This design was run with a modified .lib file in place of the original IHP SG13G2 PDK's. Gate delays, capacitances and power were changed (see the excerpt below), so these are not the results of the original IHP SG13G2. The PDK's .lef, .gds and wire RC files are unchanged.

File: src/rtl/producer_submodule.sv
// rtl/producer_submodule.sv - phit-link packet source: header, send stamp and payload flits
//
// Builds a packet of max(req_length,2) flits on request and serialises each
// flit LSB-phit-first onto the phit link under out_ready backpressure.
//   flit 0 : header, {src_addr, dest_addr} at addr_place_in_header
//   flit 1 : timer[F-1:0] captured on the acceptance edge
//   flit k : k zero-extended (k >= 2)
//
// Ports:
//   clk, rs (async active-low), en (freezes everything when low)
//   req, req_length, dest_addr, src_addr, timer : request side
//   out_ready                                   : downstream accept
//   outdata, out_new, out_sent_req              : phit link
//   busy, done, sent_count                      : status
//
// Optional feature: define PRODUCER_SENT_COUNT_EN to build the 32-bit
// wrapping packet counter behind sent_count; otherwise it is tied to 0.
module producer_submodule #(
  parameter int flit_size                   = 1,
  parameter int floorplusone_log2_flit_size = 1,
  parameter int phit_size                   = 16,
  parameter int addr_length                 = 8,
  parameter int addr_place_in_header        = 0
) (
  input  logic                   clk,
  input  logic                   rs,
  input  logic                   en,
  input  logic                   req,
  input  logic [15:0]            req_length,
  input  logic [addr_length-1:0] dest_addr,
  input  logic [addr_length-1:0] src_addr,
  input  logic [127:0]           timer,
  input  logic                   out_ready,
  output logic [phit_size-1:0]   outdata,
  output logic                   out_new,
  output logic                   out_sent_req,
  output logic                   busy,
  output logic                   done,
  output logic [31:0]            sent_count
);

  localparam int F  = flit_size * phit_size;
  localparam int PW = floorplusone_log2_flit_size;

  typedef enum logic [1:0] {S_IDLE, S_HEAD, S_STAMP, S_BODY} state_t;

  state_t                 state_q, state_d;
  logic [addr_length-1:0] dest_q, dest_d;
  logic [addr_length-1:0] src_q, src_d;
  logic [15:0]            len_q, len_d;
  logic [15:0]            flit_cnt_q, flit_cnt_d;
  logic [F-1:0]           stamp_q, stamp_d;
  logic [PW-1:0]          phit_idx_q, phit_idx_d;
  logic                   done_q, done_d;

  logic         busy_w;
  logic         last_phit;
  logic         last_flit;
  logic         xfer;
  logic         tail;
  logic [F-1:0] header;
  logic [F-1:0] flit_cur;

  // flit_cnt_q is the index of the flit currently on the link, so the
  // header (index 0) can never be the last flit because L >= 2.
  assign busy_w    = (state_q != S_IDLE);
  assign last_phit = (phit_idx_q == PW'(flit_size - 1));
  assign last_flit = (flit_cnt_q == (len_q - 16'd1));
  assign xfer      = busy_w & en & out_ready;
  assign tail      = xfer & last_phit & last_flit;

  always_comb begin
    header = '0;
    header[addr_place_in_header +: addr_length]               = dest_q;
    header[addr_place_in_header + addr_length +: addr_length] = src_q;
  end

  always_comb begin
    flit_cur = '0;
    case (state_q)
      S_HEAD:  flit_cur = header;
      S_STAMP: flit_cur = stamp_q;
      S_BODY:  flit_cur = F'(flit_cnt_q);
      default: flit_cur = '0;
    endcase
  end

  // Phit mux; IDLE yields an all-zero flit so outdata is 0 there.
  always_comb begin
    outdata = '0;
    for (int i = 0; i < flit_size; i++) begin
      if (phit_idx_q == PW'(i)) outdata = flit_cur[i*phit_size +: phit_size];
    end
  end

  assign out_new      = busy_w & en;
  assign out_sent_req = busy_w & ~(last_phit & last_flit);
  assign busy         = busy_w;
  assign done         = done_q;

  always_comb begin
    state_d    = state_q;
    dest_d     = dest_q;
    src_d      = src_q;
    len_d      = len_q;
    stamp_d    = stamp_q;
    flit_cnt_d = flit_cnt_q;
    phit_idx_d = phit_idx_q;
    done_d     = tail;

    if (state_q == S_IDLE) begin
      if (en && req) begin
        state_d    = S_HEAD;
        dest_d     = dest_addr;
        src_d      = src_addr;
        len_d      = (req_length < 16'd2) ? 16'd2 : req_length;
        stamp_d    = timer[F-1:0];
        flit_cnt_d = '0;
        phit_idx_d = '0;
      end
    end else if (xfer) begin
      if (!last_phit) begin
        phit_idx_d = phit_idx_q + PW'(1);
      end else begin
        phit_idx_d = '0;
        flit_cnt_d = flit_cnt_q + 16'd1;
        case (state_q)
          S_HEAD:  state_d = S_STAMP;
          S_STAMP: state_d = (len_q == 16'd2) ? S_IDLE : S_BODY;
          S_BODY:  if (last_flit) state_d = S_IDLE;
          default: state_d = S_IDLE;
        endcase
      end
    end
  end

  always_ff @(posedge clk or negedge rs) begin
    if (!rs) begin
      state_q    <= S_IDLE;
      dest_q     <= '0;
      src_q      <= '0;
      len_q      <= '0;
      stamp_q    <= '0;
      flit_cnt_q <= '0;
      phit_idx_q <= '0;
      done_q     <= 1'b0;
    end else begin
      state_q    <= state_d;
      dest_q     <= dest_d;
      src_q      <= src_d;
      len_q      <= len_d;
      stamp_q    <= stamp_d;
      flit_cnt_q <= flit_cnt_d;
      phit_idx_q <= phit_idx_d;
      done_q     <= done_d;
    end
  end

`ifdef PRODUCER_SENT_COUNT_EN
  logic [31:0] sent_count_q, sent_count_d;

  always_comb begin
    sent_count_d = sent_count_q;
    if (tail) sent_count_d = sent_count_q + 32'd1;
  end

  always_ff @(posedge clk or negedge rs) begin
    if (!rs) sent_count_q <= '0;
    else     sent_count_q <= sent_count_d;
  end

  assign sent_count = sent_count_q;
`else
  assign sent_count = '0;
`endif

  // Only the low F bits of the global timer form the stamp.
  if (F < 128) begin : g_timer_hi
    logic unused_timer_hi;
    assign unused_timer_hi = ^timer[127:F];
  end

endmodule

File: config.mk
export PLATFORM = ihp-sg13g2
export DESIGN_NAME = producer_submodule
export DESIGN_NICKNAME = d
export VERILOG_FILES = /design/src/rtl/producer_submodule.sv
export SDC_FILE = /design/constraint.sdc
export NUM_CORES = 1
export LEC_CHECK = 0
export BUFFER_PORTS_ARGS = -buffer_cell sg13g2_buf_1
export CORE_UTILIZATION = 40
export DETAILED_ROUTE_END_ITERATION = 7
export GPL_ROUTABILITY_DRIVEN = 0
export LIB_FILES = /design/modified/sg13g2_stdcell_typ_1p20V_25C.lib
export PLACE_DENSITY = 0.71
export SLEW_MARGIN = 0
export SYNTH_ARGS = -nofsm -noshare
export SYNTH_HDL_FRONTEND = slang
export SYNTH_SLANG_ARGS = --single-unit
File: constraint.sdc
create_clock -name clk -period 1.8 [get_ports clk]
set_input_delay 0 -clock clk [delete_from_list [all_inputs] [get_ports clk]]
set_output_delay 0 -clock clk [all_outputs]
set_load 0.02 [all_outputs]
File: ihp-sg13g2_excerpts/config.mk
# Excerpt of ihp-sg13g2/config.mk
# The design's config.mk overrides what is set with ?=.
export DONT_USE_CELLS += \
sg13g2_lgcp_1 \
sg13g2_sighold \
sg13g2_slgcp_1 \
sg13g2_dfrbp_2
export IO_PLACER_V ?= Metal2
export IO_PLACER_H ?= Metal3
export CORE_MARGIN ?= 17.5
export PLACE_DENSITY ?= 0.65
export MIN_ROUTING_LAYER    ?= Metal2
export MAX_ROUTING_LAYER    ?= Metal5
File: ihp-sg13g2_excerpts/tech.lef
# Excerpt of ihp-sg13g2/lef/sg13g2_tech.lef
LAYER Metal1
  TYPE ROUTING ;
  DIRECTION HORIZONTAL ;
  PITCH 0.42 ;
  WIDTH 0.16 ;
END Metal1
LAYER Metal2
  TYPE ROUTING ;
  DIRECTION VERTICAL ;
  PITCH 0.48 ;
  WIDTH 0.20 ;
END Metal2
LAYER Metal3
  TYPE ROUTING ;
  DIRECTION HORIZONTAL ;
  PITCH 0.42 ;
  WIDTH 0.20 ;
END Metal3
LAYER Metal4
  TYPE ROUTING ;
  DIRECTION VERTICAL ;
  PITCH 0.48 ;
  WIDTH 0.20 ;
END Metal4
LAYER Metal5
  TYPE ROUTING ;
  DIRECTION HORIZONTAL ;
  PITCH 0.42 ;
  WIDTH 0.20 ;
END Metal5
# Excerpt of ihp-sg13g2/lef/sg13g2_stdcell.lef
SITE CoreSite
  CLASS CORE ;
  SIZE 0.48 BY 3.78 ;
END CoreSite
File: ihp-sg13g2_excerpts/setRC.tcl
# Excerpt of ihp-sg13g2/setRC.tcl
# Resistance in kohm and capacitance in pF, per um of wire. Final timing uses extracted values instead.
set_layer_rc -layer Metal2 -resistance 2.53519E-03 -capacitance 1.69121E-04
set_layer_rc -layer Metal3 -resistance 1.54329E-03 -capacitance 1.82832E-04
set_layer_rc -layer Metal4 -resistance 6.31424E-04 -capacitance 1.66454E-04
set_layer_rc -layer Metal5 -resistance 6.84051E-04 -capacitance 8.57431E-05
set_wire_rc -signal -resistance 2.07259E-03 -capacitance 1.73072E-04
set_wire_rc -clock -resistance 2.48603E-03 -capacitance 1.44812E-04
File: ihp-sg13g2_excerpts/modified/cells.lib
/* modified .lib: these are not the original PDK's values */
/* Excerpt of the modified library that the flow read. It holds, for a selection of cell families,
   the type with the most total area after synthesis. It also covers part of the worst setup path
   after synthesis. Some of that path's arcs have their delay table, with only the index points near
   the path's slews and loads. Where several tables fit an arc's edges, the slowest sets its delay;
   tables that set no delay on this path are left out. Further tables are examples, with their first
   few index points only. Other cells, attributes and tables are omitted. */
/* /design/modified/sg13g2_stdcell_typ_1p20V_25C.lib (modified) */
library (sg13g2_stdcell_typ_1p20V_25C) {
  delay_model : table_lookup;
  capacitive_load_unit (1,pf);
  leakage_power_unit : "1pW";
  time_unit : "1ns";
  voltage_unit : "1V";
  nom_voltage : 1.2;
  power_lut_template (POWER_7x7ds1) {
    variable_1 : input_transition_time;
    variable_2 : total_output_net_capacitance;
  }
  lu_table_template (TIMING_DELAY_7x7ds1) {
    variable_1 : input_net_transition;
    variable_2 : total_output_net_capacitance;
  }
  power_lut_template (passive_POWER_7x1ds1) {
    variable_1 : input_transition_time;
  }
  cell (sg13g2_a21oi_2) {
    area : 14.5152;
    pin (Y) {
      direction : "output";
      function : "!((A1*A2)+B1)";
      max_capacitance : 0.6;
      timing () {
        related_pin : "A2";
        timing_sense : negative_unate;
        timing_type : combinational;
        cell_rise (TIMING_DELAY_7x7ds1) {
          index_1 ("0.0186, 0.0966");
          index_2 ("0.001, 0.0468");
          values ( \
            "0.0647642, 0.235868", \
            "0.0997567, 0.277947" \
          );
        }
      }
    }
    pin (A1) {
      direction : "input";
      capacitance : 0.00581304;
    }
    pin (A2) {
      direction : "input";
      capacitance : 0.00608028;
    }
    pin (B1) {
      direction : "input";
      capacitance : 0.00564011;
    }
  }
  cell (sg13g2_a221oi_1) {
    area : 14.5152;
    pin (Y) {
      direction : "output";
      function : "!((A1*A2)+(B1*B2)+C1)";
      max_capacitance : 0.3;
      timing () {
        related_pin : "A2";
        timing_sense : negative_unate;
        timing_type : combinational;
        when : "(A1 * B1 * !B2 * !C1)";
        cell_rise (TIMING_DELAY_7x7ds1) {
          index_1 ("0.0966, 0.174");
          index_2 ("0.001, 0.0234");
          values ( \
            "0.189088, 0.44425", \
            "0.215201, 0.473992" \
          );
        }
      }
    }
    pin (A1) {
      direction : "input";
      capacitance : 0.00296655;
    }
    pin (A2) {
      direction : "input";
      capacitance : 0.00300247;
    }
    pin (B1) {
      direction : "input";
      capacitance : 0.00292453;
    }
    pin (B2) {
      direction : "input";
      capacitance : 0.00302059;
    }
    pin (C1) {
      direction : "input";
      capacitance : 0.0028559;
    }
  }
  cell (sg13g2_a22oi_1) {
    area : 10.8486;
    cell_leakage_power : 97.2055;
    pin (Y) {
      direction : "output";
      function : "!((A1*A2)+(B1*B2))";
      max_capacitance : 0.3;
    }
    pin (A1) {
      direction : "input";
      capacitance : 0.00310361;
    }
    pin (A2) {
      direction : "input";
      capacitance : 0.00309569;
    }
    pin (B1) {
      direction : "input";
      capacitance : 0.00303787;
    }
    pin (B2) {
      direction : "input";
      capacitance : 0.00301539;
    }
  }
  cell (sg13g2_and3_1) {
    area : 12.7008;
    cell_leakage_power : 90.9304;
    pin (X) {
      direction : "output";
      function : "(A*B*C)";
      max_capacitance : 0.3;
      timing () {
        related_pin : "A";
        timing_sense : positive_unate;
        timing_type : combinational;
        cell_rise (TIMING_DELAY_7x7ds1) {
          index_1 ("0.0186, 0.0966");
          index_2 ("0.001, 0.0234, 0.039");
          values ( \
            "0.0719203, 0.132406, 0.167577", \
            "0.09736, 0.158254, 0.193655" \
          );
        }
      }
    }
    pin (A) {
      direction : "input";
      capacitance : 0.00327108;
    }
    pin (B) {
      direction : "input";
      capacitance : 0.00324359;
    }
    pin (C) {
      direction : "input";
      capacitance : 0.003254;
    }
  }
  cell (sg13g2_buf_1) {
    area : 7.2576;
    cell_leakage_power : 75.0156;
    pin (X) {
      direction : "output";
      function : "A";
      max_capacitance : 0.3;
      timing () {
        related_pin : "A";
        timing_sense : positive_unate;
        timing_type : combinational;
        cell_rise (TIMING_DELAY_7x7ds1) {
          index_1 ("0.0186, 0.0966");
          index_2 ("0.001, 0.0234, 0.039");
          values ( \
            "0.0492039, 0.114162, 0.157302", \
            "0.0821446, 0.147736, 0.190946" \
          );
        }
      }
      internal_power () {
        related_pin : "A";
        rise_power (POWER_7x7ds1) {
          index_1 ("0.0186, 0.0966, 0.174");
          index_2 ("0.001, 0.0234");
          values ( \
            "0.0103431, 0.0110852", \
            "0.00985192, 0.0104602", \
            "0.00992068, 0.0103669" \
          );
        }
      }
    }
    pin (A) {
      direction : "input";
      capacitance : 0.00305558;
    }
  }
  cell (sg13g2_dfrbpq_1) {
    area : 48.9888;
    cell_leakage_power : 285.889;
    pin (Q) {
      direction : "output";
      function : "IQ";
      max_capacitance : 0.3;
      timing () {
        related_pin : "CLK";
        timing_sense : non_unate;
        timing_type : rising_edge;
        cell_fall (TIMING_DELAY_7x7ds1) {
          index_1 ("0.0186, 0.0966");
          index_2 ("0.0234, 0.039");
          values ( \
            "0.15893, 0.185236", \
            "0.187608, 0.214018" \
          );
        }
      }
    }
    pin (CLK) {
      direction : "input";
      capacitance : 0.00276968;
      internal_power () {
        rise_power (passive_POWER_7x1ds1) {
          index_1 ("0.0186, 0.0966");
          values ( \
            "0.0133666, 0.0128992" \
          );
        }
      }
    }
    pin (D) {
      direction : "input";
      capacitance : 0.00141962;
    }
    pin (RESET_B) {
      direction : "input";
      capacitance : 0.00508666;
    }
    ff (IQ,IQN) {
      clear : "RESET_B'";
      clocked_on : "CLK";
      next_state : "D";
    }
  }
  cell (sg13g2_inv_1) {
    area : 5.4432;
    cell_leakage_power : 44.7323;
    pin (Y) {
      direction : "output";
      function : "!(A)";
      max_capacitance : 0.3;
      timing () {
        related_pin : "A";
        timing_sense : negative_unate;
        timing_type : combinational;
        cell_rise (TIMING_DELAY_7x7ds1) {
          index_1 ("0.0186, 0.0966");
          index_2 ("0.001, 0.0234");
          values ( \
            "0.0234438, 0.0967825", \
            "0.0454101, 0.145212" \
          );
        }
      }
    }
    pin (A) {
      direction : "input";
      capacitance : 0.00398576;
    }
  }
  cell (sg13g2_mux2_1) {
    area : 18.144;
    cell_leakage_power : 110.853;
    pin (X) {
      direction : "output";
      function : "(!S*A0)+(S*A1)";
      max_capacitance : 0.3;
      timing () {
        related_pin : "A0";
        timing_sense : positive_unate;
        timing_type : combinational;
        cell_rise (TIMING_DELAY_7x7ds1) {
          index_1 ("0.0186, 0.0966");
          index_2 ("0.001, 0.0234");
          values ( \
            "0.080873, 0.153164", \
            "0.117227, 0.189858" \
          );
        }
      }
      internal_power () {
        related_pin : "S";
        rise_power (POWER_7x7ds1) {
          index_1 ("0.0186, 0.0966, 0.174");
          index_2 ("0.001, 0.0234, 0.039");
          values ( \
            "0.0115275, 0.0120109, 0.0120458", \
            "0.0114115, 0.0118703, 0.0119445", \
            "0.0113719, 0.0117408, 0.011819" \
          );
        }
      }
    }
    pin (A0) {
      direction : "input";
      capacitance : 0.00392058;
    }
    pin (A1) {
      direction : "input";
      capacitance : 0.0040673;
    }
    pin (S) {
      direction : "input";
      capacitance : 0.00712094;
    }
  }
  cell (sg13g2_nand3_1) {
    area : 9.072;
    cell_leakage_power : 49.6953;
    pin (Y) {
      direction : "output";
      function : "!(A*B*C)";
      max_capacitance : 0.3;
      timing () {
        related_pin : "A";
        timing_sense : negative_unate;
        timing_type : combinational;
        cell_fall (TIMING_DELAY_7x7ds1) {
          index_1 ("0.0966, 0.174, 0.3294");
          index_2 ("0.001, 0.0234");
          values ( \
            "0.101354, 0.316938", \
            "0.125024, 0.3684", \
            "0.157893, 0.454362" \
          );
        }
      }
    }
    pin (A) {
      direction : "input";
      capacitance : 0.00388769;
    }
    pin (B) {
      direction : "input";
      capacitance : 0.00406281;
    }
    pin (C) {
      direction : "input";
      capacitance : 0.00402188;
    }
  }
  cell (sg13g2_nor2_1) {
    area : 7.2576;
    cell_leakage_power : 33.1694;
    pin (Y) {
      direction : "output";
      function : "!(A+B)";
      max_capacitance : 0.3;
    }
    pin (A) {
      direction : "input";
      capacitance : 0.0035576;
    }
    pin (B) {
      direction : "input";
      capacitance : 0.0034153;
    }
  }
  cell (sg13g2_nor4_1) {
    area : 10.8864;
    pin (Y) {
      direction : "output";
      function : "!(A+B+C+D)";
      max_capacitance : 0.3;
      timing () {
        related_pin : "A";
        timing_sense : negative_unate;
        timing_type : combinational;
        cell_fall (TIMING_DELAY_7x7ds1) {
          index_1 ("0.174, 0.3294, 0.6408");
          index_2 ("0.001, 0.0234");
          values ( \
            "0.0972867, 0.193436", \
            "0.131309, 0.25936", \
            "0.17771, 0.356074" \
          );
        }
      }
    }
    pin (A) {
      direction : "input";
      capacitance : 0.0034945;
    }
    pin (B) {
      direction : "input";
      capacitance : 0.00351351;
    }
    pin (C) {
      direction : "input";
      capacitance : 0.00347763;
    }
    pin (D) {
      direction : "input";
      capacitance : 0.00331413;
    }
  }
  cell (sg13g2_nor4_2) {
    area : 21.7728;
    pin (Y) {
      direction : "output";
      function : "!(A+B+C+D)";
      max_capacitance : 0.6;
      timing () {
        related_pin : "B";
        timing_sense : negative_unate;
        timing_type : combinational;
        cell_rise (TIMING_DELAY_7x7ds1) {
          index_1 ("0.0186, 0.0966, 0.174");
          index_2 ("0.001, 0.0468");
          values ( \
            "0.121298, 0.434578", \
            "0.15022, 0.465015", \
            "0.169044, 0.489222" \
          );
        }
      }
    }
    pin (A) {
      direction : "input";
      capacitance : 0.00673789;
    }
    pin (B) {
      direction : "input";
      capacitance : 0.00668908;
    }
    pin (C) {
      direction : "input";
      capacitance : 0.00663631;
    }
    pin (D) {
      direction : "input";
      capacitance : 0.00647474;
    }
  }
  cell (sg13g2_o21ai_1) {
    area : 9.072;
    cell_leakage_power : 46.8568;
    pin (Y) {
      direction : "output";
      function : "!((A1+A2)*B1)";
      max_capacitance : 0.3;
      timing () {
        related_pin : "A1";
        timing_sense : negative_unate;
        timing_type : combinational;
        cell_rise (TIMING_DELAY_7x7ds1) {
          index_1 ("0.0186, 0.0966");
          index_2 ("0.001, 0.0234");
          values ( \
            "0.0695152, 0.232572", \
            "0.0991622, 0.266273" \
          );
        }
      }
    }
    pin (A1) {
      direction : "input";
      capacitance : 0.00367499;
    }
    pin (A2) {
      direction : "input";
      capacitance : 0.00364125;
    }
    pin (B1) {
      direction : "input";
      capacitance : 0.0034985;
    }
  }
  cell (sg13g2_or3_1) {
    area : 12.7008;
    cell_leakage_power : 80.4692;
    pin (X) {
      direction : "output";
      function : "(A+B+C)";
      max_capacitance : 0.3;
      timing () {
        related_pin : "A";
        timing_sense : positive_unate;
        timing_type : combinational;
        cell_rise (TIMING_DELAY_7x7ds1) {
          index_1 ("0.0186, 0.0966");
          index_2 ("0.001, 0.0234, 0.039");
          values ( \
            "0.0716576, 0.146739, 0.195257", \
            "0.117041, 0.192559, 0.241033" \
          );
        }
      }
    }
    pin (A) {
      direction : "input";
      capacitance : 0.00311308;
    }
    pin (B) {
      direction : "input";
      capacitance : 0.00303316;
    }
    pin (C) {
      direction : "input";
      capacitance : 0.0028837;
    }
  }
  cell (sg13g2_tielo) {
    area : 7.2576;
    cell_leakage_power : 30.081;
    pin (L_LO) {
      direction : "output";
      function : "0";
    }
  }
  cell (sg13g2_xnor2_1) {
    area : 14.5152;
    cell_leakage_power : 97.3835;
    pin (Y) {
      direction : "output";
      function : "!(A^B)";
      max_capacitance : 0.3;
    }
    pin (A) {
      direction : "input";
      capacitance : 0.00590288;
    }
    pin (B) {
      direction : "input";
      capacitance : 0.00534273;
    }
  }
  cell (sg13g2_xor2_1) {
    area : 14.5152;
    pin (X) {
      direction : "output";
      function : "(A^B)";
      max_capacitance : 0.3;
      timing () {
        related_pin : "B";
        timing_sense : positive_unate;
        timing_type : combinational;
        when : "!A";
        cell_fall (TIMING_DELAY_7x7ds1) {
          index_1 ("0.174, 0.3294");
          index_2 ("0.001, 0.0234");
          values ( \
            "0.197481, 0.29209", \
            "0.242079, 0.341306" \
          );
        }
      }
    }
    pin (A) {
      direction : "input";
      capacitance : 0.00603253;
    }
    pin (B) {
      direction : "input";
      capacitance : 0.00539239;
    }
  }
}
# results with the modified .lib
== The excerpt's cells in the synthesized netlist ==
Cells by type
  dfrbpq_1: number 67, total area 3282.2 µm²
  mux2_1: number 63, total area 1143.1 µm²
  buf_1: number 42, total area 304.8 µm²
  a22oi_1: number 20, total area 217.0 µm²
  nor2_1: number 27, total area 196.0 µm²
  o21ai_1: number 21, total area 190.5 µm²
  xnor2_1: number 13, total area 188.7 µm²
  xor2_1: number 11, total area 159.7 µm²
  inv_1: number 23, total area 125.2 µm²
  nand3_1: number 10, total area 90.7 µm²
  and3_1: number 7, total area 88.9 µm²
  nor4_1: number 7, total area 76.2 µm²
  a21oi_2: number 4, total area 58.1 µm²
  a221oi_1: number 3, total area 43.5 µm²
  nor4_2: number 2, total area 43.5 µm²
  or3_1: number 2, total area 25.4 µm²
  tielo: number 1, total area 7.3 µm²
  other types (16): number 61, total area 604.2 µm²
  all cells: number 384, total area 6845.0 µm²

== Slew, load and delay along the worst setup path after synthesis ==
No wires, ideal clock.
Launch
  path kind: register -> register
  launch clock arrival: 0.0000 ns
Arcs
  dfrbpq_1: arc CLK->Q, edges rise->fall, slew at the input 0.0000 ns, load 0.0238 pF, arc delay 0.1528 ns
  nor4_2: arc B->Y, edges fall->rise, slew at the input 0.0608 ns, load 0.0268 pF, arc delay 0.3138 ns
  nand3_1: arc A->Y, edges rise->fall, slew at the input 0.3226 ns, load 0.0086 pF, arc delay 0.2567 ns
  xor2_1: arc B->X, edges fall->fall, slew at the input 0.2078 ns, load 0.0090 pF, arc delay 0.2411 ns
  a221oi_1: arc A2->Y, edges fall->rise, slew at the input 0.1517 ns, load 0.0104 pF, arc delay 0.3156 ns
  nor4_1: arc A->Y, edges rise->fall, slew at the input 0.2548 ns, load 0.0060 pF, arc delay 0.1401 ns
  a21oi_2: arc A2->Y, edges fall->rise, slew at the input 0.0948 ns, load 0.0014 pF, arc delay 0.1005 ns
End of the path
  arrival: 1.5207 ns
  required time: 1.7030 ns
  path slack: 0.1823 ns

# results with the modified .lib
==> summary.md <==
| Metric | Value |
|---|---|
| Status | complete, but fails checks |
| Failing checks | fanout limit, setup timing |
| Cells after Synth | between 300 and 400 |
| Tap Count | 0 |
| Die X | between 150 and 200 um |
| Die area | 27500 um2 |
| Synth Flop Type | dfrbpq_1 |
| Largest net degree at the start of global routing | 17 |
| CP Max Fanout | 5 |
| Worst VDD drop | 9367 uV |
| Max Fclk | 522.2 MHz |
| Final Hold Vio Count | 0 |
| Hold WS | roughly 68 ps |
| Root cell of the clock tree | buf_4 |
| WP data arrival | 1920 ps |
| CP max stage delay | just over 300 ps |
| Initial core utilization | 40.80% |
| Fin crit share | 106.4% |
| Setup crit end kind | output port |
| Final WL | approximately 15 mm |
| Commonest non-fill, non-tap cells in the layout | buf_1 (146), mux2_1 (63), dfrbpq_1 (62) |
| CTS tree | built |
| Critical Path Slowest Stage Cell | or4_1 |
| Vias after detailed routing | 3336 |
| Vias in the first global route | approximately 3500 |
| Post-route worst setup slack | -115.1 ps |
| Synth cell types | 33 |
| Filler cells | 913 |
| Slew @ Worst Pin | roughly 380 ps |
| Residual overflow from global routing | 0 |
| Metal4 WL post-DR | 785 um |
| Tmin final | between 1500 and 2000 ps |
| Clock-pin slew of the registers on the worst-case setup and hold paths | 30 ps |
| DR top layer | Metal4 |
| Place WS | 64.77 ps |
| Placed inst area | 7669 um2 |
| NumNets Final | between 700 and 800 |
| Worst path top cell family by delay | simple AND/OR/NAND/NOR gates |
| Initial antenna violation count | 0 |
| Fin cells | 594 |
| Worst path bufs/invs | 3 |
| Startpoint types | register |
| Final Cell Area | slightly above 9000 um2 |
| Mapped cell area | 6846 um2 |
| Crit path top cell by count | buf_2 |
| First-pass GRT wire length | 23.64 mm |
| Unrepaired setup endpoints after global routing | true |
| Cell Pwr Density | 545.3 nW/um2 |
| Metal2 wire length | ~8.5 mm |
| DRT iter0 DRCs | 173 |
| Fraction of layout cells with a size suffix above 1 | 8.249% |
| Core area | 16780 um2 |
| Antenna diodes | 0 |
| Cell Chain, Critical Path | buf_2, or4_1, o21ai_1, nand4_1, buf_2, a22oi_1, and4_2, a21oi_2, buf_2 |
| Num CTS Buffers | 17 |
| Syn Area/Cell | approximately 18 um2 |
| Via/cell ratio | ~5.6 |
| Clock sinks | 67 |
| Setup violators final | 2 |
| Overall Power | 4.997 mW |
| Max-fanout violation count | 1 |
| Area growth from synthesis to layout | 33.87% |
| ANT nets after route | 0 |
| Pleak | ~290 nW |
| H-tree levels | 4 |
| Standard-cell rows | 34 |
| Pre-Repair DR Iteration Count | 4 |
| Dpl cells | 495 |
| Max cap viols | 0 |
| Seq/Total Area, Yosys | 47.95% |
| Metal3 WL post-DR | 5.913 mm |
| GRT Overall Usage | 7.582% |
| Relative slew slack | 84.86% |
| Seq cells post-synth | between 60 and 70 |
| Final Util | 54.62% |
| WS Path Type | register to output port |
| Max-slew violations | 0 |
| Crit path required time | 1800 ps |
| DRC viols | 0 |
| PortBufs | just over 70 |
| Hold/Removal Path Class | primary input to register |
| CTS max path bufs | 2 |
| Post-DR wirelength/cell | 25.62 um |
| Most common cell after layout, fill and taps aside | buf_1 |
| Worst skew pair latency | 380 ps |
| Setup tns final | -228.3 ps |
| Die height | 165.8 um |
| Detailed Place HPWL | 11.10 mm |
| Clock skew | 4.391 ps |
| Top Ports | 217 |
| Ys Warns | 1 |
worst reg2reg max path: stages, from the launching register on:
cell and delay, ps:
dfrbpq_1 140, nor4_2 160, buf_2 140, nand4_1 160, buf_1 120, buf_1 80, or3_1 150, a22oi_1 170
buf_1 110, buf_1 70, buf_1 70, buf_1 70, buf_1 70, buf_1 80, and3_1 110, and4_1 120
final cells by class:
cell class	count	area [um2]	area share (%)
Inverter	24	132.5	1.445
Timing Repair Buffer	194	1889	20.61
Multi-Input combinational cell	247	3133	34.19
Tie cell	32	232.2	2.534
Clock buffer	30	486.3	5.306
Sequential cell	67	3291	35.91
report_power, final:
part	switching, mW	internal [mW]
Combinational	0.246	0.334
Sequential	0.0627	2.51
Clock	0.475	1.37
Total	0.784	4.21
metal layers:
| metal | vias up | GRT usage, % |
|---|---|---|
| Metal5 | - | 0 |
| Metal4 | 0 | 0.4271 |
| Metal2 | 1477 | 19.89 |
| Metal1 | 1762 | - |
| Metal3 | 97 | 11.11 |
Yosys cell counts, types with 10 or more instances:
cell type / number / area share, %
dfrbpq_1: 67 / 48
mux2_1: 63 / 17
buf_1: 42 / 4.5
nor2_1: 27 / 2.9
inv_1: 23 / 1.8
o21ai_1: 21 / 2.8
a22oi_1: 20 / 3.2
xnor2_1: 13 / 2.8
nand2_1: 12 / 1.3
xor2_1: 11 / 2.3
nand3_1: 10 / 1.3
worst paths after layout:
| kind | startpoint | end | slack, ps | cells past startpoint |
|---|---|---|---|---|
| min in group asynchronous | rs | flit_cnt_q[2]$_DFFE_PN0P_ | 320 | 2 |
| max in group asynchronous | rs | src_q[0]$_DFFE_PN0P_ | 940 | 4 |
| min reg2reg | dest_q[3]$_DFFE_PN0P_ | dest_q[3]$_DFFE_PN0P_ | 270 | 1 |
| max reg2reg | len_q[1]$_DFFE_PN0P_ | done$_DFF_PN0_ | -120 | 15 |
| min | req | src_q[0]$_DFFE_PN0P_ | 70 | 3 |
| max | len_q[2]$_DFFE_PN0P_ | out_sent_req | -120 | 9 |
timing repair:
action / 4_1_cts / 5_1_grt
hold endpoints to repair: 50 / 0
pin swaps: 12 / 1
setup endpoints to repair: 1 / 12
setup buffers: 18 / 2
gates cloned: 0 / 0
resized for setup: 8 / 7
hold buffers: 49 / 0
flip-flops by register name (all words and copies together) (netlist names):
register and cells:
stamp_q 16, src_q 8, done 1, len_q 16
state_q 2, dest_q 8, flit_cnt_q 16
cells by family (layout without fill, tap and decap cells):
| group | after synthesis | after routing | synth area share [%] |
|---|---|---|---|
| AND/OR/NAND/NOR | 106 | 106 | 14.98 |
| AO/OA/AOI/OAI | 53 | 53 | 8.100 |
| XOR/XNOR | 24 | 24 | 5.089 |
| buffers and inverters | 69 | 248 | 6.786 |
| flip-flops | 67 | 67 | 47.95 |
| other | 1 | 32 | 0.1060 |
| multiplexers | 64 | 64 | 16.99 |
Power figures use the tool's default switching activity.
